$ cat src/rtl/muldiv_pkg.sv
// muldiv_pkg: shared opcodes, FSM state type and op-classification helpers for muldiv_iter
package muldiv_pkg;
  localparam logic [2:0] OP_MUL    = 3'd0;
  localparam logic [2:0] OP_MULH   = 3'd1;
  localparam logic [2:0] OP_MULHSU = 3'd2;
  localparam logic [2:0] OP_MULHU  = 3'd3;
  localparam logic [2:0] OP_DIV    = 3'd4;
  localparam logic [2:0] OP_DIVU   = 3'd5;
  localparam logic [2:0] OP_REM    = 3'd6;
  localparam logic [2:0] OP_REMU   = 3'd7;
  typedef enum logic [1:0] {IDLE, CALC, DONE} state_t;
  function automatic logic is_div(input logic [2:0] op);
    return op[2];
  endfunction
  function automatic logic signed_a(input logic [2:0] op);
    return op == OP_MULH || op == OP_MULHSU || op == OP_DIV || op == OP_REM;
  endfunction
  function automatic logic signed_b(input logic [2:0] op);
    return op == OP_MULH || op == OP_DIV || op == OP_REM;
  endfunction
endpackage

$ cat src/rtl/muldiv_step.sv
// muldiv_step: one iteration of shift-add multiply or restoring divide on magnitudes
module muldiv_step #(
  parameter int XLEN = 32
) (
  input  logic            div,
  input  logic [XLEN-1:0] hi,
  input  logic [XLEN-1:0] lo,
  input  logic [XLEN-1:0] b,
  output logic [XLEN-1:0] hi_n,
  output logic [XLEN-1:0] lo_n
);
  logic [XLEN:0] sum, sh, diff;
  logic          ge;
  // multiply: {hi,lo} is the product/multiplier; divide: hi is remainder, lo is dividend/quotient
  always_comb begin
    sum  = {1'b0, hi} + (lo[0] ? {1'b0, b} : '0);
    sh   = {hi, lo[XLEN-1]};
    diff = sh - {1'b0, b};
    ge   = sh >= {1'b0, b};
    hi_n = div ? (ge ? diff[XLEN-1:0] : sh[XLEN-1:0]) : sum[XLEN:1];
    lo_n = div ? {lo[XLEN-2:0], ge} : {sum[0], lo[XLEN-1:1]};
  end
endmodule

$ cat src/rtl/muldiv_iter.sv
// muldiv_iter: iterative RV M-extension multiply/divide unit, one bit per cycle
module muldiv_iter
  import muldiv_pkg::*;
#(
  parameter int XLEN     = 32,
  parameter bit FAST_DIV = 1'b1
) (
  input  logic            clk,
  input  logic            reset,
  input  logic            in_valid,
  output logic            in_ready,
  input  logic [2:0]      op,
  input  logic [XLEN-1:0] op_a,
  input  logic [XLEN-1:0] op_b,
  input  logic            flush,
  output logic            out_valid,
  input  logic            out_ready,
  output logic [XLEN-1:0] result,
  output logic            busy
);
  localparam int CW = $clog2(XLEN + 1);
  localparam logic [XLEN-1:0] MIN = {1'b1, {(XLEN-1){1'b0}}};
  state_t            state_q, state_d;
  logic [2:0]        op_q, op_d;
  logic              neg_a_q, neg_a_d, neg_b_q, neg_b_d, dz_q, dz_d, ov_q, ov_d;
  logic              out_valid_q, out_valid_d;
  logic [CW-1:0]     cnt_q, cnt_d;
  logic [XLEN-1:0]   hi_q, hi_d, lo_q, lo_d, b_q, b_d, result_q, result_d;
  logic [XLEN-1:0]   step_hi, step_lo, a_mag, b_mag, quot_s, rem_s, res_sel;
  logic [2*XLEN-1:0] prod_s;
  logic              accept, sa, sb, dz, ov, fast;
  muldiv_step #(.XLEN(XLEN)) u_step (
    .div  (is_div(op_q)),
    .hi   (hi_q),
    .lo   (lo_q),
    .b    (b_q),
    .hi_n (step_hi),
    .lo_n (step_lo)
  );
  // decode the incoming request: operand signs, magnitudes, special divide cases
  always_comb begin
    accept = in_valid & in_ready & ~flush;
    sa     = signed_a(op) & op_a[XLEN-1];
    sb     = signed_b(op) & op_b[XLEN-1];
    a_mag  = sa ? -op_a : op_a;
    b_mag  = sb ? -op_b : op_b;
    dz     = is_div(op) && op_b == '0;
    ov     = (op == OP_DIV || op == OP_REM) && op_a == MIN && &op_b;
    fast   = FAST_DIV && (dz || ov);
  end
  // sign fix and result select from the finished magnitudes and latched flags
  always_comb begin
    prod_s  = (neg_a_q ^ neg_b_q) ? -{hi_q, lo_q} : {hi_q, lo_q};
    quot_s  = (neg_a_q ^ neg_b_q) ? -lo_q : lo_q;
    rem_s   = neg_a_q ? -hi_q : hi_q;
    res_sel = op_q == OP_MUL ? prod_s[XLEN-1:0] :
              !op_q[2]       ? prod_s[2*XLEN-1:XLEN] :
              !op_q[1]       ? (dz_q ? '1 : ov_q ? MIN : quot_s) :
                               (ov_q ? '0 : rem_s);
  end
  // state register
  always_ff @(posedge clk or posedge reset) begin
    if (reset) state_q <= IDLE;
    else       state_q <= state_d;
  end
  // next state: flush wins over everything, special divides skip CALC when FAST_DIV
  always_comb begin
    state_d = state_q;
    if (flush) state_d = IDLE;
    else
      unique case (state_q)
        IDLE:    if (accept) state_d = fast ? DONE : CALC;
        CALC:    if (cnt_q == CW'(1)) state_d = DONE;
        default: if (out_valid_q && out_ready) state_d = IDLE;
      endcase
  end
  // FSM-decoded outputs
  always_comb begin
    in_ready  = state_q == IDLE;
    busy      = state_q != IDLE;
    out_valid = out_valid_q;
    result    = result_q;
  end
  // datapath next values; a fast divide-by-zero preloads the remainder with |a| so sign fix restores op_a
  always_comb begin
    op_d        = op_q;
    neg_a_d     = neg_a_q;
    neg_b_d     = neg_b_q;
    dz_d        = dz_q;
    ov_d        = ov_q;
    cnt_d       = cnt_q;
    hi_d        = hi_q;
    lo_d        = lo_q;
    b_d         = b_q;
    result_d    = result_q;
    out_valid_d = out_valid_q;
    if (accept) begin
      op_d    = op;
      neg_a_d = sa;
      neg_b_d = sb;
      dz_d    = dz;
      ov_d    = ov;
      cnt_d   = CW'(XLEN);
      hi_d    = (dz && FAST_DIV) ? a_mag : '0;
      lo_d    = a_mag;
      b_d     = b_mag;
    end else if (state_q == CALC) begin
      hi_d  = step_hi;
      lo_d  = step_lo;
      cnt_d = cnt_q - 1'b1;
    end
    if (state_q == DONE && !out_valid_q) begin
      result_d    = res_sel;
      out_valid_d = 1'b1;
    end
    if (out_valid_q && out_ready) out_valid_d = 1'b0;
    if (flush) begin
      out_valid_d = 1'b0;
      result_d    = result_q;
    end
  end
  // datapath registers
  always_ff @(posedge clk or posedge reset) begin
    if (reset) begin
      op_q        <= '0;
      neg_a_q     <= 1'b0;
      neg_b_q     <= 1'b0;
      dz_q        <= 1'b0;
      ov_q        <= 1'b0;
      cnt_q       <= '0;
      hi_q        <= '0;
      lo_q        <= '0;
      b_q         <= '0;
      result_q    <= '0;
      out_valid_q <= 1'b0;
    end else begin
      op_q        <= op_d;
      neg_a_q     <= neg_a_d;
      neg_b_q     <= neg_b_d;
      dz_q        <= dz_d;
      ov_q        <= ov_d;
      cnt_q       <= cnt_d;
      hi_q        <= hi_d;
      lo_q        <= lo_d;
      b_q         <= b_d;
      result_q    <= result_d;
      out_valid_q <= out_valid_d;
    end
  end
endmodule

$ cat config.mk
export PLATFORM = ihp-sg13g2
export DESIGN_NAME = muldiv_iter
export DESIGN_NICKNAME = d
export VERILOG_FILES = /design/src/rtl/muldiv_pkg.sv /design/src/rtl/muldiv_step.sv /design/src/rtl/muldiv_iter.sv
export SDC_FILE = /design/constraint.sdc
export NUM_CORES = 1
export LEC_CHECK = 0
export BUFFER_PORTS_ARGS = -buffer_cell sg13g2_buf_4
export CORE_MARGIN = 20
export CORE_UTILIZATION = 64
export CTS_CLUSTER_SIZE = 4
export DETAILED_ROUTE_END_ITERATION = 10
export GPL_ROUTABILITY_DRIVEN = 0
export HOLD_SLACK_MARGIN = 0.03
export PLACE_DENSITY_LB_ADDON = 0.2
export SKIP_LAST_GASP = 1
export SYNTH_ARGS = -nofsm -noshare
export SYNTH_HDL_FRONTEND = slang
export SYNTH_HIERARCHICAL = 1
export SYNTH_SLANG_ARGS = --single-unit
export TNS_END_PERCENT = 20
$ cat constraint.sdc
create_clock -name clk -period 3.3 [get_ports clk]
set_clock_uncertainty 0.2 [all_clocks]
set_input_delay 0.165 -clock clk [delete_from_list [all_inputs] [get_ports clk]]
set_output_delay 0.165 -clock clk [all_outputs]
set_load 0.005 [all_outputs]
==> metrics.txt, run 1 <==
Synth area leader=dfrbpq_1; Post-DP Area=between 20000 and 30000 um^2; Synth Flop Type=dfrbpq_1; worst-path maximum fanout=7; CP Data Required Time=approximately 3300 ps; Synth area leaders=dfrbpq_1 (25%), xnor2_1 (9.1%), o21ai_1 (8.9%); clk sinks=about 140; startpoint class of the critical path=flip-flop; DIE AREA=between 60000 and 70000 um^2; clk root buf=buf_8; final setup TNS=0 ps; Layout fillers=2009; Worst Hold Path EP=result[25]; first-pass GRT wire length=between 100000 and 150000 um; Core Footprint=~44000 um^2; XOR/XNOR Fraction of Synth Area=13.4%; routed vias/inst=approximately 7.3; worst r2r src=b_q[4]; Die H=252 um; Mapped Cells=2307; Tot GR Track Use=16.5%; Min-Delay Path Class=flip-flop to flip-flop; Die W=252 um; Slew HR=76.3%; Hold Path Depth=2; count of state elements after synthesis=approximately 140; Pleak=approximately 910 nW; post-synthesis compound-gate area fraction=21.9%; Buffers on Ports=between 100 and 150; worst vdd ir=~12 mV; DP HPWL=60700 um; synthesis-to-layout area growth=15.6%; drc violations=0; final core occ=about 75%; worst-margin pin slew=around 600 ps; Fin Hold WS=85.0 ps; period utilization=between 90% and 100%; number of DRC markers after the initial detailed-route iteration=around 1900; Layout Cells excl Fill=2610; MaxCap Viol Count=0; largest family of logic cells by synthesized area=simple AND/OR/NAND/NOR gates; Top-Level Pins=107; DR pass1 iterations=6; number of global-route vias before repair=17400; launch point of the worst path=b_q[4]; reg2reg setup slack=roughly 64 ps; Crit Path Category=flip-flop to flip-flop; status=finished with violations; Simple-Gate Fraction of Synth Area=around a quarter; Hold Path Origin=result[25]; Tmin final=~3200 ps; routed vias=about 19000; initial antenna violation count=0; Clock transition at path regs=30 ps; post-synthesis mux area share=~3.4%; top-count cell post-synth=o21ai_1; FF-to-FF End=hi_q[30]; Tot Pwr=12.9 mW; Worst Setup End Kind=flip-flop; ant diodes=0; PD cells=between 300 and 400 nW/um^2; synth cell count leaders=o21ai_1 (281), nand2_1 (223), nor2_1 (196); gr ovfl total=0; Final Hold Viols=0; CTS H-tree lvls=5; RSZ-0062 raised after global routing=yes; register area share after synthesis=around 25%; Clock Path Buffers=3; pin count of the biggest net entering global routing=17; top-area cell type share of the netlist area=24.6%; # rows=55; R2R depth=16; max-fanout violation count=1; fraction of final layout cells sized beyond drive strength 1=under 10%; Finish-stage setup viols=0; critical path data arrival time=about 3300 ps; layout net count=2668; Syn Nets=between 2000 and 2500; Clk Latency, worst-skew pair=approximately 380 ps; post-route ant nets=0; n_taps=0; max frequency=approximately 310 MHz; TritonCTS Buffers=slightly below 50; pre-CTS WS=approximately 130 ps; cell area after synthesis=~29000 um^2; Avg Inst Size Synth=approximately 12 um^2; Warnings, synthesis=4; failing checks=max-fanout violations; final instance area=33100 um^2; fin worst setup slack=between 60 and 70 ps; Total Wirelength=80500 um; Metal2 WL=between 30000 and 40000 um; Cells after DPL=approximately 2400; Initial Util=about two thirds; CTS tree=done; Routed Metal3 length=33800 um; post-DR wirelength/cell=roughly 30 um; Cell variety after synth=37; Metal4 wire len=9780 um; Pins Over Slew Limit=0
-- worst max-delay path by stage --
stage                    end
detailed placement  hi_q[27]
finish              hi_q[30]
global route        hi_q[30]
floorplan             b_q[0]
global placement    hi_q[27]
CTS                 hi_q[27]
-- layout make-up --
class / count / area [um^2] / area share (%)
Sequential cell: 144 / 7050 / 21.3
Inverter: 99 / 552 / 1.66
Clock buffer: 49 / 1500 / 4.54
Clock inverter: 16 / 87.1 / 0.263
Multi-Input combinational cell: 1818 / 18700 / 56.5
Timing Repair Buffer: 484 / 5220 / 15.8
-- state kept, by name, indices dropped and copies added (netlist names) --
signal,cells
b_q,32
cnt_q,6
dz_q,1
hi_q,32
lo_q,32
neg_a_q,1
neg_b_q,1
op_q,3
out_valid,1
ov_q,1
result,32
state_q,2
-- critical path, stage by stage, from the launching register on --
cell      delay (ps)
dfrbpq_1         310
buf_2            180
o21ai_1           80
a21oi_1          100
a221oi_1          90
a22oi_1          210
a221oi_1         220
nor4_2           260
o21ai_1          190
o21ai_1          210
nand4_1          250
a21o_1           160
a221oi_1         210
nor2_1           100
nor4_2           160
a22oi_1          100
o21ai_1           70
-- cell families after synthesis --
family,Yosys count
xor+xnor,265
compound gates,628
simple gates,871
mux,54
buf+inv,345
flops,144
-- report_power, final --
part	internal [mW]	switching, mW
sequential	3.29	0.619
combinational	2.77	4.07
clock	1.45	0.723
total	7.52	5.41
-- routing by layer --
layer   vias up  track usage, %  share of wire (%)
Metal4       98            2.16                 12
Metal2     8804            41.1                 45
Metal3     1585            24.5                 42
Metal1     8672               -                  -
Metal5        -           0.255               0.98
-- cells in the final DEF, fill, tap and decap left out, types with 8 or more instances in the layout --
| cell type | n |
|---|---|
| xor2_1 | 85 |
| o21ai_1 | 281 |
| nand3_1 | 107 |
| nand3b_1 | 9 |
| and3_1 | 8 |
| a21oi_1 | 165 |
| mux2_1 | 54 |
| or4_1 | 13 |
| buf_16 | 16 |
| nand4_1 | 49 |
| a221oi_1 | 45 |
| nor4_1 | 28 |
| or3_1 | 16 |
| nor2b_1 | 31 |
| dfrbpq_1 | 144 |
| nand2_1 | 223 |
| a21o_1 | 39 |
| buf_2 | 17 |
| or2_1 | 16 |
| buf_8 | 33 |
| buf_4 | 106 |
| and2_1 | 27 |
| nand2b_1 | 50 |
| nor2_1 | 196 |
| inv_1 | 114 |
| xnor2_1 | 180 |
| dlygate4sd3_1 | 100 |
| a22oi_1 | 97 |
| buf_1 | 261 |
| nor3_1 | 75 |
-- repair_timing --
action / 4_1_cts / 5_1_grt
gates resized for setup: 0 / 4
endpoints found under the hold margin: 112 / 0
setup buffers: 0 / 7
endpoints found under the setup margin: 0 / 23
hold buffers: 100 / 0
Note: power is estimated with default switching activity, not from simulation.
==> inputs of run 2 (changes only) <==
--- a/config.mk
+++ b/config.mk
@@ -7,7 +7,7 @@
 export LEC_CHECK = 0
 export BUFFER_PORTS_ARGS = -buffer_cell sg13g2_buf_4
 export CORE_MARGIN = 20
-export CORE_UTILIZATION = 64
+export CORE_UTILIZATION = 38
 export CTS_CLUSTER_SIZE = 4
 export DETAILED_ROUTE_END_ITERATION = 10
 export GPL_ROUTABILITY_DRIVEN = 0
==> run 2 against run 1 <==
Against the previous run:
- the flow still finishes with violations (max-fanout violations)
- critical path depth unchanged
- sequential share of layout area down 0.11 points
- die area up 56%
- critical path type unchanged
- largest cell class unchanged
- largest power group unchanged
==> metrics.txt, run 2 (synthesis gave the netlist of run 1 again) <==
buffer and inverter count on the worst path=1; leading cell type in the layout, fill and taps excluded=o21ai_1; synthesis-to-layout area growth=16.2%; Critical-path top delay cell=dfrbpq_1; n_taps=0; number of global-route vias before repair=17400; Comb power frac=52.8%; worst-path maximum fanout=8; Die W=roughly 310 um; Tot GR Track Use=a little over a tenth; Pins Over Slew Limit=0; Core Footprint=around 74000 um^2; number of DRC markers after the initial detailed-route iteration=approximately 1400; drc violations=0; Worst Setup End Kind=flip-flop; Top Layer Used=Metal5; fraction of final layout cells sized beyond drive strength 1=~7.2%; Clk Latency, worst-skew pair=about 380 ps; Internal Power=~7.5 mW; Die H=around 310 um; # rows=71; P_sw=between 5 and 6 mW; clk sinks=~140; Metal4 wire len=6000 um; post-route ant nets=0; CTS tree=done; max-fanout violation count=1; Pleak=~2700 nW; routed vias=18200; pin count of the biggest net entering global routing=17; critical path data arrival time=roughly 3200 ps; RSZ-0062 raised after global routing=yes; status=finished with violations; Finish-stage setup viols=0; worst-margin pin slew=~520 ps; CTS H-tree lvls=5; Total Wirelength=roughly 84000 um; Metal2 WL=around 43000 um; ant diodes=0; Slew HR=79.4%; Layout fillers=between 4000 and 5000; Final Hold Viols=0; Clock transition at path regs=roughly 30 ps; launch point of the worst path=hi_q[12]; startpoint class of the critical path=flip-flop; post-DR wirelength/cell=roughly 32 um; PD cells=between 300 and 400 nW/um^2; CP Data Required Time=around 3400 ps; Net Sw Frac=a little over 40%; DP HPWL=67500 um; Buffers on Ports=approximately 110; layout net count=between 2000 and 3000; Hold Path Origin=result[25]; Top-Level Pins=107; initial antenna violation count=0; final setup TNS=0 ps; routed vias/inst=slightly below 7; crit-path max cell delay=300 ps; DR pass1 iterations=5; max frequency=between 300 and 400 MHz; Initial Util=38.9%; Routed Metal3 length=roughly 35000 um; Clock power frac=between 10% and 20%; gr ovfl total=0; most frequent cells in the layout=o21ai_1 (281), buf_1 (274), nand2_1 (223); Crit Path Category=flip-flop to flip-flop; Clock Path Buffers=3; CP top delay family=compound AO/OA/AOI/OAI gates; first-pass GRT wire length=about 130000 um; TritonCTS Buffers=49; MaxCap Viol Count=0; clk root buf=buf_8; Layout Cells excl Fill=2625; Min-Delay Path Class=flip-flop to flip-flop; failing checks=max-fanout violations; critical-path cell list=buf_2 > a21oi_1 > or4_1 > a221oi_1 > or2_2 > a221oi_1 > nor4_2 > o21ai_1 > o21ai_1 > nand4_1 > a21o_1 > a221oi_1 > nor2_1 > nor4_2 > a22oi_1 > o21ai_1; Cells after DPL=2450; worst r2r src=hi_q[12]; worst vdd ir=roughly 8.0 mV; Tmin final=3130 ps; DIE AREA=between 90000 and 100000 um^2; period utilization=94.9%; Seq pwr share=30.3%
==> run 2: final timing paths <==
path,cells after the start,endpoint,slack [ps]
worst max-delay path,16,hi_q[30],170
worst min-delay path,2,result[25],100
worst max register to register,16,hi_q[30],170
worst min register to register,2,result[25],100
max in group asynchronous,5,b_q[27],2060
min in group asynchronous,3,cnt_q[4],130
==> run 2: power by group through the flow <==
stage | Clock [mW] | Sequential [mW] | Combinational, mW
after floorplan | 0 | 3.60 | 5.06
after detailed placement | 0 | 3.92 | 6.53
after CTS | 2.19 | 3.90 | 6.68
after global routing | 2.27 | 3.98 | 7.46
final | 2.18 | 3.91 | 6.82
after global placement | 0 | 3.91 | 6.49
==> run 2: per-stage QoR <==
step,utilization [%],instance area [um^2],power [mW],hold WS [ps],setup WS (ps)
after floorplan,-,28600,8.66,46.0,271
after global placement,40.7,29900,10.4,89.5,142
after detailed placement,40.7,29900,10.4,96.8,58.2
after CTS,45.2,33200,12.8,105,69.9
after global routing,45.3,33300,13.7,111,-24.6
final,45.3,33300,12.9,99.0,169
==> run 2: worst register-to-register path, delay by kind of cell (launching register included) <==
| family | cells | stage delay (ps) |
|---|---|---|
| compound gates | 9 | 1170 |
| buf+inv | 1 | 180 |
| flops | 1 | 300 |
| simple gates | 6 | 1150 |
==> run 2: area by class of cell <==
type / count / area [um^2] / area share, %
sequential: 144 / 7050 / 21.2
clock inverter: 16 / 87.1 / 0.262
timing repair buffer: 499 / 5390 / 16.2
multi-input combinational: 1818 / 18700 / 56.2
inverter: 99 / 552 / 1.66
clock buffer: 49 / 1500 / 4.52
==> run 2: layer usage <==
metal | GRT usage, % | vias up
Metal4 | 0.495 | 21
Metal3 | 16.6 | 863
Metal1 | - | 8704
Metal2 | 27.8 | 8627
Metal5 | 0.0243 | -
==> run 2: timing repair <==
item | CTS | global route
hold endpoints to repair | 110 | 0
hold buffers | 103 | 0
endpoints found under the setup margin | 0 | 32
setup buffers | 0 | 7
resized for setup | 0 | 5
==> inputs of run 3 (changes only) <==
--- a/config.mk
+++ b/config.mk
@@ -6,8 +6,8 @@
 export NUM_CORES = 1
 export LEC_CHECK = 0
 export BUFFER_PORTS_ARGS = -buffer_cell sg13g2_buf_4
-export CORE_MARGIN = 20
-export CORE_UTILIZATION = 38
+export CORE_UTILIZATION = 55
+export CTS_BUF_LIST = sg13g2_buf_4
 export CTS_CLUSTER_SIZE = 4
 export DETAILED_ROUTE_END_ITERATION = 10
 export GPL_ROUTABILITY_DRIVEN = 0
==> run 3 against run 2 <==
Against the previous run:
- maximum frequency grew 0.73%
- first-iteration DRC count increased by 24%
- non-clock buffer count rose by 2
- the flow still finishes with violations (max-fanout violations)
- global-route usage increased by 3.5 points
- flip-flop and latch count did not move
==> metrics.txt, run 3 (synthesis gave the netlist of run 1 again) <==
Core Footprint=51600 um^2; gr ovfl total=0; Layout Cells excl Fill=between 2000 and 3000; worst vdd ir=9.48 mV; critical path data arrival time=around 3200 ps; initial antenna violation count=0; Worst Setup End Kind=flip-flop; post-route ant nets=0; Pleak=approximately 1400 nW; worst-margin pin slew=slightly below 600 ps; period utilization=94.2%; max-fanout violation count=1; Die H=around 260 um; Finish-stage setup viols=0; Min-Delay Path Class=flip-flop to flip-flop; CTS H-tree lvls=5; DR pass1 iterations=5; number of global-route vias before repair=approximately 17000; fraction of final layout cells sized beyond drive strength 1=between 7 and 8%; layout net count=2685; pin count of the biggest net entering global routing=17; MaxCap Viol Count=0; drc violations=0; # rows=60; DP HPWL=roughly 61000 um; Slew HR=~77%; first-pass GRT wire length=between 100000 and 150000 um; pre-CTS WS=~80 ps; Die W=approximately 260 um; leading cell type in the layout, fill and taps excluded=o21ai_1; routed vias=18300; most frequent cells in the layout=o21ai_1 (281), buf_1 (273), nand2_1 (223); Clock transition at path regs=around 50 ps; Tmin final=3110 ps; Clk Latency, worst-skew pair=roughly 410 ps; CP Data Required Time=3380 ps; status=finished with violations; Top-Level Pins=107; Final Hold Viols=0; Cells after DPL=between 2000 and 2500; Tot GR Track Use=14.4%; failing checks=max-fanout violations; worst-path maximum fanout=7; PD cells=around 360 nW/um^2; Clock Path Buffers=3; startpoint class of the critical path=flip-flop; post-DR wirelength/cell=approximately 29 um; Pins Over Slew Limit=0; clk sinks=144; number of DRC markers after the initial detailed-route iteration=1774; Initial Util=between 50 and 60%; clk root buf=buf_4; max frequency=around 320 MHz; TritonCTS Buffers=slightly below 50; Crit Path Category=flip-flop to flip-flop; synthesis-to-layout area growth=13.7%; DIE AREA=between 60000 and 70000 um^2; ant diodes=0; fin worst setup slack=around 190 ps; n_taps=0; routed vias/inst=around 7.0; Buffers on Ports=106; Total Wirelength=~77000 um; RSZ-0062 raised after global routing=yes; CTS tree=done
[run 3: cell types whose count changed in the layout (fill, tap and decap cells not counted)]
cell / delta
dfrbpq_2: +1
buf_8: -34
buf_1: -1
dfrbpq_1: -1
buf_4: +49
buf_16: -16
buf_2: -2
dlygate4sd3_1: +6
nor3_1: -1
nor3_2: +1
[run 3: layout make-up]
type / instances / area (um^2)
Clock buffer: 49 / 711
Sequential cell: 144 / 7060
Multi-Input combinational cell: 1818 / 18700
Timing Repair Buffer: 501 / 5440
Fill cell: 2832 / 19000
Inverter: 99 / 552
Clock inverter: 16 / 87.1
[run 3: worst max-delay path: stages (launching register included)]
cell and delay, ps:
dfrbpq_1 190, buf_1 140, nor3_2 120, o21ai_1 70
a221oi_1 250, a22oi_1 220, a22oi_1 130, o21ai_1 140
a22oi_1 290, nor2_1 200, a221oi_1 310, nor3_1 110
nor4_1 200, xnor2_1 140, mux2_1 130, a22oi_1 90
o21ai_1 60
[run 3: per-stage QoR]
stage | area, um^2 | hold WS [ps] | TNS [ps] | total power [mW] | util (%)
final | 32600 | 92.4 | 0 | 11.8 | 63.1
after detailed placement | 29900 | 84.9 | 0 | 10.3 | 57.9
after global routing | 32600 | 88.7 | -94.3 | 12.5 | 63.1
after global placement | 29900 | 81.6 | 0 | 10.2 | 57.9
after CTS | 32500 | 92.0 | 0 | 11.5 | 62.9
after floorplan | 28600 | 46.0 | 0 | 8.66 | -
[run 3: layer usage]
metal   wire [um]  vias up  global-route usage, %
Metal5        208        -                 0.0250
Metal4       6920       28                   1.08
Metal3      33700     1030                   22.4
Metal2      36400     8523                   35.6
Metal1          -     8704                      -
[run 3: where the power goes]
part	total (mW)	switching, mW	internal [mW]
Sequential	3.90	0.616	3.28
Clock	1.11	0.548	0.558
Combinational	6.78	3.96	2.81
[run 3: path summary, 6_finish.rpt]
kind / startpoint / end / slack (ps) / cells after the start
setup / recovery: hi_q[4] / hi_q[19] / 190 / 16
hold / removal: result[25] / result[25] / 90 / 2
setup reg to reg: hi_q[4] / hi_q[19] / 190 / 16
hold reg to reg: result[25] / result[25] / 90 / 2
max in group asynchronous: reset / lo_q[30] / 1730 / 6
min in group asynchronous: reset / lo_q[4] / 370 / 3
[run 3: repair_timing]
| item | in CTS | in global routing |
|---|---|---|
| setup buffers | 0 | 13 |
| hold endpoints to repair | 110 | 0 |
| setup endpoints to repair | 0 | 31 |
| resized for setup | 0 | 4 |
| hold buffers | 109 | 0 |
